--- config.mk ---
export PLATFORM = asap7
export DESIGN_NAME = rect_sum_fetch
export DESIGN_NICKNAME = d
export VERILOG_FILES = /design/src/rtl/rect_sum_fetch.sv
export SDC_FILE = /design/constraint.sdc
export NUM_CORES = 1
export LEC_CHECK = 0
export BUFFER_PORTS_ARGS = -buffer_cell BUFx4_ASAP7_75t_R
export CAP_MARGIN = 20
export CORE_UTILIZATION = 33
export CORNER = BC
export CTS_BUF_LIST = BUFx8_ASAP7_75t_R BUFx16f_ASAP7_75t_R
export DETAILED_ROUTE_END_ITERATION = 6
export HOLD_SLACK_MARGIN = 3.0
export MAX_ROUTING_LAYER = M5
export SLEW_MARGIN = 25
export SYNTH_ARGS = -nofsm -noshare
export SYNTH_HDL_FRONTEND = slang
export SYNTH_SLANG_ARGS = --single-unit
--- constraint.sdc ---
# times in ps, capacitances in fF
create_clock -name clk -period 370 [get_ports clk]
set_input_delay 55.5 -clock clk [delete_from_list [all_inputs] [get_ports clk]]
set_output_delay 55.5 -clock clk [all_outputs]
set_load 2 [all_outputs]
--- src/rtl/rect_sum_fetch.sv ---
// Rectangle-sum fetch stage: reads one descriptor from rect1_rom, fetches four integral-image corners
// and returns A - B - C + D. Optional bounds check is enabled with `define RECT_BOUNDS_CHK_EN.
module rect_sum_fetch #(
  parameter int W_DATA    = 20,
  parameter int W_ADDR    = 8,
  parameter int WIN_W     = 25,
  parameter int WIN_H     = 25,
  parameter int W_II_ADDR = 10,
  parameter int W_II_DATA = 18
) (
  input  logic                 clk,
  input  logic                 rst,
  input  logic                 start_valid,
  output logic                 start_ready,
  input  logic [W_ADDR-1:0]    rect_idx,
  output logic                 rom_en,
  output logic [W_ADDR-1:0]    rom_addr,
  input  logic [W_DATA-1:0]    rom_data,
  output logic                 ii_en,
  output logic [W_II_ADDR-1:0] ii_addr,
  input  logic [W_II_DATA-1:0] ii_data,
  output logic                 sum_valid,
  input  logic                 sum_ready,
  output logic [W_II_DATA-1:0] sum_data,
  output logic                 rect_err,
  output logic                 busy
);

  // Row offsets are formed two bits wider than the buffer address so that (y+h)*WIN_W + x+w never
  // overflows before the final truncation to W_II_ADDR.
  localparam int W_RC = W_II_ADDR + 2;

  typedef enum logic [3:0] {
    IDLE, ROM, DEC, RD0, RD1, RD2, RD3, LAST, OUT
  } state_t;

  state_t               state;
  logic [W_RC-1:0]      r0, r1;
  logic [5:0]           c0, c1;
  logic [W_II_DATA-1:0] acc;

  logic [4:0]      dx, dy, dw, dh;
  logic [5:0]      xsum, ysum;
  logic [W_RC-1:0] r0_n, r1_n;

  always_comb begin
    dx   = rom_data[19:15];
    dy   = rom_data[14:10];
    dw   = rom_data[9:5];
    dh   = rom_data[4:0];
    xsum = {1'b0, dx} + {1'b0, dw};
    ysum = {1'b0, dy} + {1'b0, dh};
    r0_n = W_RC'(dy) * W_RC'(WIN_W);
    r1_n = W_RC'(ysum) * W_RC'(WIN_W);
  end

  function automatic logic [W_II_ADDR-1:0] rc(input logic [W_RC-1:0] r, input logic [5:0] c);
    logic [W_RC-1:0] full;
    full = r + W_RC'(c);
    return full[W_II_ADDR-1:0];
  endfunction

`ifdef RECT_BOUNDS_CHK_EN
  localparam logic [5:0] X_MAX = 6'(WIN_W - 1);
  localparam logic [5:0] Y_MAX = 6'(WIN_H - 1);
  logic oob;
  logic err_q;
  assign oob      = (xsum > X_MAX) || (ysum > Y_MAX);
  assign rect_err = err_q;
`else
  assign rect_err = 1'b0;
`endif

  always_ff @(posedge clk or negedge rst) begin
    if (!rst) begin
      state       <= IDLE;
      start_ready <= 1'b1;
      busy        <= 1'b0;
      rom_en      <= 1'b0;
      rom_addr    <= '0;
      ii_en       <= 1'b0;
      ii_addr     <= '0;
      sum_valid   <= 1'b0;
      sum_data    <= '0;
      r0          <= '0;
      r1          <= '0;
      c0          <= '0;
      c1          <= '0;
      acc         <= '0;
`ifdef RECT_BOUNDS_CHK_EN
      err_q       <= 1'b0;
`endif
    end else begin
      case (state)
        IDLE: begin
          if (start_valid) begin
            state       <= ROM;
            start_ready <= 1'b0;
            busy        <= 1'b1;
            rom_en      <= 1'b1;
            rom_addr    <= rect_idx;
          end
        end
        ROM: begin
          rom_en   <= 1'b0;
          rom_addr <= '0;
          state    <= DEC;
        end
        DEC: begin
          acc <= '0;
          r0  <= r0_n;
          r1  <= r1_n;
          c0  <= {1'b0, dx};
          c1  <= xsum;
`ifdef RECT_BOUNDS_CHK_EN
          if (oob) begin
            state     <= OUT;
            sum_valid <= 1'b1;
            sum_data  <= '0;
            err_q     <= 1'b1;
          end else begin
            state   <= RD0;
            ii_en   <= 1'b1;
            ii_addr <= rc(r0_n, {1'b0, dx});
          end
`else
          state   <= RD0;
          ii_en   <= 1'b1;
          ii_addr <= rc(r0_n, {1'b0, dx});
`endif
        end
        // Each read's data lands one state later, so the sign applied in RDn belongs to read n-1.
        RD0: begin
          ii_addr <= rc(r0, c1);
          state   <= RD1;
        end
        RD1: begin
          acc     <= acc + ii_data;
          ii_addr <= rc(r1, c0);
          state   <= RD2;
        end
        RD2: begin
          acc     <= acc - ii_data;
          ii_addr <= rc(r1, c1);
          state   <= RD3;
        end
        RD3: begin
          acc     <= acc - ii_data;
          ii_en   <= 1'b0;
          ii_addr <= '0;
          state   <= LAST;
        end
        LAST: begin
          acc       <= acc + ii_data;
          sum_data  <= acc + ii_data;
          sum_valid <= 1'b1;
          state     <= OUT;
        end
        OUT: begin
          if (sum_ready) begin
            sum_valid   <= 1'b0;
            sum_data    <= '0;
            start_ready <= 1'b1;
            busy        <= 1'b0;
            state       <= IDLE;
`ifdef RECT_BOUNDS_CHK_EN
            err_q       <= 1'b0;
`endif
          end
        end
        default: begin
          state       <= IDLE;
          start_ready <= 1'b1;
          busy        <= 1'b0;
          rom_en      <= 1'b0;
          rom_addr    <= '0;
          ii_en       <= 1'b0;
          ii_addr     <= '0;
          sum_valid   <= 1'b0;
        end
      endcase
    end
  end

endmodule

==> results of run 1 <==
-- power by group through the flow --
stage | Sequential (mW) | Combinational (mW) | Clock [mW]
floorplan | 0.832 | 2.37 | 0
global placement | 0.856 | 2.75 | 0
detailed placement | 0.857 | 2.76 | 0
CTS | 0.848 | 2.77 | 0.271
global route | 0.861 | 2.88 | 0.280
finish | 0.845 | 2.76 | 0.265
-- cells by family after synthesis --
kind of cell    Yosys count
compound gates          229
xor+xnor                107
fa+ha+maj                62
buf+inv                 150
flops                    94
other cells               2
simple gates            214
-- layer usage --
| metal | track usage, % | vias to the layer above | routed length (um) |
|---|---|---|---|
| M5 | 2.06 | 0 | 81 |
| M1 | - | 3122 | - |
| M3 | 13.5 | 310 | 1160 |
| M4 | 1.06 | 63 | 110 |
| M7 | - | - | 0 |
| M6 | - | 0 | 0 |
| M2 | 16.6 | 4713 | 1040 |
-- cells in the final DEF, fill, tap and decap left out, drive strengths merged, types with 37 or more instances in the layout --
master | netlist | final
BUF | 46 | 127
MAJ | 44 | 44
OA21 | 40 | 40
XNOR2 | 70 | 70
NAND2 | 44 | 44
DFFASRHQN | 94 | 94
AO21 | 76 | 76
AND2 | 56 | 56
INV | 104 | 111
XOR2 | 37 | 37
TIEHI | 1 | 94
-- worst max path at each step --
stage / endpoint / depth (start not counted) / slack [ps]
after floorplan: r1[8]$_DFFE_PN0P_ / 13 / -5
after global placement: r1[8]$_DFFE_PN0P_ / 14 / 10
after detailed placement: r1[8]$_DFFE_PN0P_ / 14 / 9
after CTS: ii_addr[8]$_DFFE_PN0N_ / 15 / 15
after global routing: ii_addr[8]$_DFFE_PN0N_ / 15 / 2
final: ii_addr[8]$_DFFE_PN0N_ / 15 / 14
-- worst register-to-register path, delay by kind of cell, from the launching register on --
kind	cells	stage delay, ps
AO/OA/AOI/OAI	8	170
adder cells (fa/ha/maj)	1	15
flip-flops	1	54
buffers and inverters	2	31
AND/OR/NAND/NOR	3	57
XOR/XNOR	1	26
-- Yosys cell counts (all sizes together) --
master | n | area (um^2)
INV | 104 | 4.56
DFFASRHQN | 94 | 35.6
AO21 | 76 | 6.66
XNOR2 | 70 | 11.3
AND2 | 56 | 4.90
BUF | 46 | 3.47
MAJ | 44 | 5.77
NAND2 | 44 | 3.85
OA21 | 40 | 4.08
XOR2 | 37 | 5.93
AND3 | 28 | 2.45
NOR2 | 28 | 2.45
OR2 | 27 | 2.36
AO22 | 20 | 2.62
AOI21 | 20 | 2.33
FA | 18 | 3.67
AO221 | 14 | 2.06
OR3 | 13 | 1.18
OA211 | 12 | 1.40
AO32 | 10 | 1.17
AO222 | 8 | 1.40
OAI21 | 8 | 0.933
AND4 | 5 | 0.510
OAI22 | 5 | 0.729
OR4 | 5 | 0.510
AND5 | 4 | 0.467
OA22 | 4 | 0.583
OA31 | 4 | 0.875
AO211 | 2 | 0.467
AOI211 | 2 | 0.350
AOI22 | 2 | 0.292
NAND3 | 2 | 0.321
OR5 | 2 | 0.233
AO31 | 1 | 0.233
AO33 | 1 | 0.146
TIEHI | 1 | 0.0437
TIELO | 1 | 0.0437
-- state kept, by name, summed over array words and instances, names as in the netlist, 4 cells and up --
signal / count
acc: 18
c0: 5
c1: 6
ii_addr: 10
r0: 10
r1: 10
rom_addr: 8
state: 4
sum_data: 18
-- cell type report --
cell class                 count  area [um^2]  area share (%)
clock buffer                   9         1.57            1.17
clock inverter                 7        0.496           0.367
inverter                     104         4.65            3.45
multi-input combinational    612         72.3            53.6
sequential                    94         35.6            26.4
tap                          138         4.02            2.98
tie                           95         4.16            3.08
timing repair buffer         118         12.2            9.01
-- through the flow --
step | total power, mW | TNS [ps]
after floorplan | 3.20 | -5.03
after global placement | 3.61 | 0
after detailed placement | 3.62 | 0
after CTS | 3.89 | 0
after global routing | 4.03 | 0
final | 3.87 | 0
==> results.tsv, run 1 <==
stage	metric	value	unit
cells_and_area	nets	1102	
cts	cts_setup_buffers	0	
placement	place_area	132	um^2
sta	fin_hold_ws	27.4	ps
cts	path_clk_slew	15	ps
min_path	hp-class	input port to async pin	
floorplan	die_width	20.7	um
sta	setup_ws	14.2	ps
cts	clock-root-buffer	BUFx8	
yosys	yosysWarnings	1	
cells_and_area	drive_above_1_share	42.4	%
cts	htree_levels	3	
routing	drt_first_pass_iters	6	
yosys	netlist_area	116	um^2
setup_path	r2r_start	state[1]$_DFFE_PN0P_	
setup_path	cp.required	410	ps
power	p_leak	79.3	nW
floorplan	die_height	20.7	um
setup_path	path_buf_inv	2	
floorplan	ios	92	
cells_and_area	fin_cells	1177	
cts	clk_latency	44	ps
placement	place_ws	8.94	ps
floorplan	rows	69	
power	p_per_area	28700	nW/um^2
floorplan	start_util	33.3	%
sta	fin_crit	356	ps
cells_and_area	final_cell_area	135	um^2
yosys	syn_area_per_cell	0.135	um^2
run	maxCapViolCount	0	
power	ir_drop	0.00615	V
sta	clock.fmax	2810	MHz
cts	clock-sinks	94	
yosys	synth_comb_area_leader	compound AO/OA/AOI/OAI gates	
setup_path	r2r_slack	14	ps
setup_path	critPathTopFamily	compound AO/OA/AOI/OAI gates	
global_routing	grt_max_degree	95	
setup_path	worstRegToRegCells	15	
power	comb_power_share	71.3	%
setup_path	start_kind	register	
sta	setup_violations	0	
routing	drt_iter0_drc	252	
routing	post-route-drc-count	0	
power	p_switching	1.55	mW
power	power.internal	2.32	mW
placement	port-buffer-count	90	
sta	rsz0062_at_grt	false	
sta	period_share	96.2	%
setup_path	cp_slowest_cell	DFFASRHQNx1	
run_status	outcome	finished, final reports clean	
setup_path	path_cells	INVx1 -> AND4x1 -> AND2x2 -> AO21x1 -> OR2x2 -> FAx1 -> INVx1 -> AO211x2 -> AO32x1 -> AO31x2 -> AO22x1 -> AOI211x1 -> XNOR2x2 -> AO222x2 -> OA21x2	
setup_path	path_common_cell	INVx1	
placement	globalplace.congestion	0.602	
yosys	synth-xor-area-share	14.8	%
global_routing	grt_use_total	8.89	%
floorplan	die_area	430	um^2
sta	final-max-slew-violation-count	0	
yosys	synth_compound_area_share	22.7	%
placement	dp_hpwl	1.81	mm
global_routing	grt_first_pass_wirelength	3.85	mm
cells_and_area	fin_util	38.8	%
sta	timing_hold_violations_final	0	
cts	tritoncts	done	
cts	cts.path.max_buffers	2	
setup_path	endpoint_kind	register	
cts	cts_buffers	9	
sta	skew	3.59	ps
yosys	yosys_register_bits	94	
global_routing	grt.overflow.total	0	
yosys	ys_seq_area_share	30.7	%
yosys	syn_inst	858	
routing	postRouteAntennaNets	0	
power	pwr-share-clk	6.8	%
cells_and_area	area_growth	16.4	%
sta	tightest_slew	146	ps
power	seqPwrFrac	21.8	%
cells_and_area	diodes	0	
setup_path	r2r_end	ii_addr[8]$_DFFE_PN0N_	
setup_path	arrival	396	ps
routing	viasPerCell	6.97	
power	sw_frac_of_total	40.1	%
cells_and_area	fillers	1728	
cts	hold_buffers	0	
routing	wl_per_cell	2.03	um
routing	vias	8208	
global_routing	grt_pass1_vias	7530	
yosys	synth-simple-area-share	16.6	%
routing	drt-total-wl	2.39	mm
setup_path	cp-startpoint	state[1]$_DFFE_PN0P_	
sta	slew_headroom	54.2	%
setup_path	critPathKind	register to register	
floorplan	fp.coreArea	348	um^2
setup_path	path_max_fanout	6	
cts	post_cts_resized	0	
placement	dpl.cell_count	1159	
yosys	synthDistinctLibCells	44	
setup_path	critPathMaxStageDelay	54	ps
yosys	synth_fa_ha_area_share	8.15	%
(Power assumes the default switching activity.)
==> run 2: changes to the inputs <==
--- a/config.mk
+++ b/config.mk
@@ -7,12 +7,13 @@
 export LEC_CHECK = 0
 export BUFFER_PORTS_ARGS = -buffer_cell BUFx4_ASAP7_75t_R
 export CAP_MARGIN = 20
-export CORE_UTILIZATION = 33
+export CORE_UTILIZATION = 45
 export CORNER = BC
 export CTS_BUF_LIST = BUFx8_ASAP7_75t_R BUFx16f_ASAP7_75t_R
 export DETAILED_ROUTE_END_ITERATION = 6
 export HOLD_SLACK_MARGIN = 3.0
 export MAX_ROUTING_LAYER = M5
+export PLACE_DENSITY = 0.68
 export SLEW_MARGIN = 25
 export SYNTH_ARGS = -nofsm -noshare
 export SYNTH_HDL_FRONTEND = slang
==> results.tsv, run 2 (synthesis results as in run 1) <==
stage	metric	value	unit
sta	tns	0	ps
sta	setup_ws	14.5	ps
floorplan	fp.coreArea	255	um^2
global_routing	grt_first_pass_wirelength	3.74	mm
cts	cts.path.max_buffers	2	
cells_and_area	multi_input_area	72.3	um^2
setup_path	endpoint_kind	register	
cells_and_area	most-common-layout-cells	INVx1 (102), DFFASRHQNx1 (94), TIEHIx1 (94)	
sta	skew	3.28	ps
routing	viasPerCell	7.11	
cells_and_area	diodes	0	
cts	tritoncts	done	
cells_and_area	nets	1100	
min_path	hold_depth	2	
sta	timing_hold_violations_final	0	
cts	hold_buffers	0	
sta	fin_crit	355	ps
sta	period_share	96.1	%
power	ir_drop	0.00877	V
min_path	hp-class	input port to register	
global_routing	grt_use_total	11.4	%
cells_and_area	drive_above_1_share	42.3	%
setup_path	cp.required	408	ps
power	power.total	3.89	mW
cells_and_area	final_common_cell	INVx1	
setup_path	start_kind	register	
sta	rsz0062_at_grt	false	
setup_path	critPathKind	register to register	
sta	tightest_slew	182	ps
global_routing	grt_pass1_vias	7513	
run	maxCapViolCount	0	
cts	post_cts_resized	0	
routing	vias	8212	
routing	drt-total-wl	2.32	mm
global_routing	grt_max_degree	78	
cells_and_area	fin_cells	1155	
placement	dp_hpwl	1.77	mm
global_routing	grt.overflow.total	0	
setup_path	arrival	393	ps
floorplan	start_util	45.6	%
cts	cts_buffers	9	
sta	slew_headroom	43.1	%
cells_and_area	fillers	1400	
routing	wl_per_cell	2.01	um
setup_path	worstRegToRegCells	14	
cells_and_area	area_growth	15.6	%
placement	port-buffer-count	90	
cts	clock-sinks	94	
cts	cts_setup_buffers	0	
cts	path_clk_slew	14	ps
routing	drt_iter0_drc	309	
cells_and_area	reg.largest.list	acc (18), sum_data (18)	
power	p_per_area	29000	nW/um^2
cts	clk_latency	43	ps
cts	htree_levels	3	
routing	post-route-drc-count	0	
routing	postRouteAntennaNets	0	
placement	place_ws	6.08	ps
floorplan	ios	92	
placement	globalplace.congestion	0.618	
floorplan	rows	59	
placement	place_area	132	um^2
cells_and_area	final-seq-area	35.6	um^2
cts	clock-root-buffer	BUFx8	
floorplan	die_area	326	um^2
placement	dpl.cell_count	1139	
sta	setup_violations	0	
floorplan	die_height	18.1	um
floorplan	die_width	18.1	um
routing	drt_first_pass_iters	4	
setup_path	path_max_fanout	11	
sta	final-max-slew-violation-count	0	
cells_and_area	final_cell_area	134	um^2
run_status	outcome	finished, final reports clean	
power	p_leak	79.0	nW
sta	clock.fmax	2810	MHz
## run 2: cell count changes in the layout (fill, tap and decap cells not counted), sizes merged
cell  before  now
BUF      127  128
INV      111  108
## run 2: power breakdown
group | internal [mW] | switching [mW] | leakage, nW | total [mW]
Combinational | 1.53 | 1.22 | 66.2 | 2.75
Clock | 0.151 | 0.136 | 1.97 | 0.287
Sequential | 0.669 | 0.183 | 10.8 | 0.852
## run 2: layout make-up
cell class	count	area share, %
inverters	104	3.47
clock buffers	12	1.57
multi-input cells	612	53.9
repair buffers	116	8.59
tie cells	95	3.10
clock inverters	4	0.185
flip-flops and latches	94	26.6
well taps	118	2.57
## run 2: final timing paths
| path | startpoint | end | slack [ps] |
|---|---|---|---|
| worst max register to register | state[1]$_DFFE_PN0P_ | ii_addr[8]$_DFFE_PN0N_ | 15 |
| worst min-delay path | rom_data[15] | c0[0]$_DFFE_PN0P_ | 35 |
| worst max-delay path | state[1]$_DFFE_PN0P_ | ii_addr[8]$_DFFE_PN0N_ | 15 |
| min in group asynchronous | rst | ii_addr[1]$_DFFE_PN0N_ | 36 |
| worst min register to register | ii_addr[9]$_DFFE_PN0N_ | ii_addr[9]$_DFFE_PN0N_ | 39 |
| max in group asynchronous | rst | sum_data[10]$_DFFE_PN0P_ | 260 |
## run 2: critical path: stages (launching register included)
cell         delay [ps]
DFFASRHQNx1          43
BUFx3                23
OR4x1                34
AO21x1               20
OR2x2                19
FAx1                 15
INVx1                17
AO211x2              19
AO32x1               28
AO31x2               17
AO22x1               26
AOI211x1             14
XNOR2x2              26
AO222x2              30
OA21x2               17
## run 2: through the flow
stage          utilization (%)  hold WS, ps
2_1_floorplan                -         29.7
3_3_place_gp              51.7         38.6
3_5_place_dp              51.7         38.9
4_1_cts                   52.6         32.9
5_1_grt                   52.6         32.5
6_report                  52.6         34.9
## run 2: routing by layer
metal | GRT usage (%) | vias up | routed length [um]
M7 | - | - | 0
M6 | - | 0 | 0
M5 | 2.25 | 0 | 58
M4 | 1.37 | 50 | 198
M3 | 16.3 | 408 | 1070
M2 | 23.0 | 4636 | 996
M1 | - | 3118 | -
==> run 3: changes to the inputs <==
--- a/config.mk
+++ b/config.mk
@@ -5,11 +5,12 @@
 export SDC_FILE = /design/constraint.sdc
 export NUM_CORES = 1
 export LEC_CHECK = 0
-export BUFFER_PORTS_ARGS = -buffer_cell BUFx4_ASAP7_75t_R
+export BUFFER_PORTS_ARGS = -buffer_cell BUFx3_ASAP7_75t_R
 export CAP_MARGIN = 20
 export CORE_UTILIZATION = 45
 export CORNER = BC
 export CTS_BUF_LIST = BUFx8_ASAP7_75t_R BUFx16f_ASAP7_75t_R
+export CTS_CLUSTER_SIZE = 40
 export DETAILED_ROUTE_END_ITERATION = 6
 export HOLD_SLACK_MARGIN = 3.0
 export MAX_ROUTING_LAYER = M5
==> results.tsv, run 3 (synthesis results as in run 1) <==
stage	metric	value	unit
cells_and_area	drive_above_1_share	42.4	%
placement	place_area	131	um^2
setup_path	endpoint_kind	register	
cells_and_area	final-seq-area	35.6	um^2
cells_and_area	most-common-layout-cells	BUFx3 (116), INVx1 (102), DFFASRHQNx1 (94), TIEHIx1 (94), AO21x1 (75)	
global_routing	grt_max_degree	38	
routing	drt-total-wl	2.31	mm
cells_and_area	area_growth	14.8	%
placement	port-buffer-count	90	
cts	clock-root-buffer	BUFx8	
global_routing	grt_pass1_vias	7453	
sta	rsz0062_at_grt	false	
cells_and_area	multi_input_area	72.3	um^2
cts	post_cts_resized	0	
routing	post-route-drc-count	0	
power	p_leak	78.6	nW
setup_path	start_kind	register	
cells_and_area	diodes	0	
routing	postRouteAntennaNets	0	
cells_and_area	fin_cells	1157	
cells_and_area	reg.largest.list	acc (18), sum_data (18)	
floorplan	die_height	18.1	um
setup_path	critPathKind	register to register	
cts	cts_setup_buffers	0	
cts	cts_buffers	9	
global_routing	grt_use_total	11.4	%
min_path	hp-class	input port to async pin	
cts	clk_latency	43	ps
run	maxCapViolCount	0	
placement	dpl.cell_count	1141	
cells_and_area	final_common_cell	BUFx3	
cts	htree_levels	3	
sta	period_share	96.7	%
sta	tightest_slew	146	ps
cts	hold_buffers	0	
sta	slew_headroom	54.5	%
cts	clock-sinks	94	
placement	globalplace.congestion	0.608	
routing	vias	8162	
global_routing	grt.overflow.total	0	
placement	dp_hpwl	1.78	mm
setup_path	arrival	396	ps
floorplan	fp.coreArea	255	um^2
routing	wl_per_cell	1.99	um
cts	cts.path.max_buffers	2	
setup_path	cp.required	408	ps
floorplan	die_width	18.1	um
routing	drt_first_pass_iters	4	
floorplan	ios	92	
cells_and_area	fin_util	52.3	%
sta	timing_hold_violations_final	0	
sta	fin_crit	358	ps
floorplan	rows	59	
power	p_per_area	29000	nW/um^2
global_routing	grt_first_pass_wirelength	3.73	mm
floorplan	start_util	45.6	%
setup_path	path_max_fanout	11	
routing	drt_iter0_drc	245	
setup_path	critPathMaxStageDelay	43	ps
setup_path	path_cells	BUFx3 -> OR4x1 -> AO21x1 -> OR2x2 -> FAx1 -> INVx1 -> AO211x2 -> AO32x1 -> AO31x2 -> AO22x1 -> AOI211x1 -> XNOR2x2 -> AO222x2 -> OA21x2	
cells_and_area	nets	1102	
floorplan	die_area	326	um^2
run_status	outcome	finished, final reports clean	
power	ir_drop	0.00790	V
cells_and_area	fillers	1385	
routing	viasPerCell	7.05	
setup_path	cp_slowest_cell	DFFASRHQNx1	
sta	final-max-slew-violation-count	0	
cts	tritoncts	done	
sta	skew	3.25	ps
cts	path_clk_slew	15	ps
cells_and_area	final_cell_area	133	um^2
sta	clock.fmax	2790	MHz
sta	setup_violations	0	
[run 3: final cells by class]
class,count,share of cell area [%]
multi-input combinational,612,54.3
sequential,94,26.8
timing repair buffer,118,8.10
inverter,104,3.49
tie,95,3.12
tap,118,2.58
clock buffer,11,1.45
clock inverter,5,0.219
[run 3: routing by layer]
| layer | share of wire, % | routed length (um) | track usage (%) | vias to the layer above |
|---|---|---|---|---|
| M4 | 7.9 | 182 | 1.48 | 64 |
| M1 | - | - | - | 3122 |
| M6 | 0 | 0 | - | 0 |
| M5 | 2.7 | 63 | 2.30 | 0 |
| M3 | 46 | 1060 | 16.1 | 384 |
| M2 | 44 | 1010 | 23.0 | 4592 |
| M7 | 0 | 0 | - | - |
[run 3: report_power, final]
part           total, mW  internal [mW]  switching [mW]
Combinational       2.74           1.51            1.23
Clock              0.274          0.139           0.136
Sequential         0.848          0.668           0.179
[run 3: worst max-delay path: cells and delay by family (launching register included)]
kind | cells | cell delay (ps)
AOI/OAI and AO/OA | 8 | 173
and+or+nand+nor | 2 | 53
DFF | 1 | 43
buffers and inverters | 2 | 41
xor gates and xnor gates | 1 | 26
adders and majority gates | 1 | 15
[run 3: path summary, 6_finish.rpt]
check	start	to	slack [ps]	cells past startpoint
max in group asynchronous	rst	start_ready$_DFFE_PN1P_	288	2
setup / recovery	state[1]$_DFFE_PN0P_	ii_addr[8]$_DFFE_PN0N_	12	14
min in group clk	rom_data[15]	c0[0]$_DFFE_PN0P_	29	2
setup reg to reg	state[1]$_DFFE_PN0P_	ii_addr[8]$_DFFE_PN0N_	12	14
hold / removal	rst	ii_addr[2]$_DFFE_PN0N_	18	1
hold reg to reg	ii_addr[9]$_DFFE_PN0N_	ii_addr[9]$_DFFE_PN0N_	39	1
[run 3: metrics by stage]
stage          setup WS [ps]  power (mW)  hold slack (ps)  setup TNS [ps]
2_1_floorplan          -5.03        3.20             29.7           -5.03
3_3_place_gp            12.6        3.58             38.3               0
3_5_place_dp            9.12        3.59             39.5               0
4_1_cts                 14.2        3.87             18.8               0
5_1_grt                 2.37        4.00             18.0               0
6_report                12.1        3.86             17.6               0
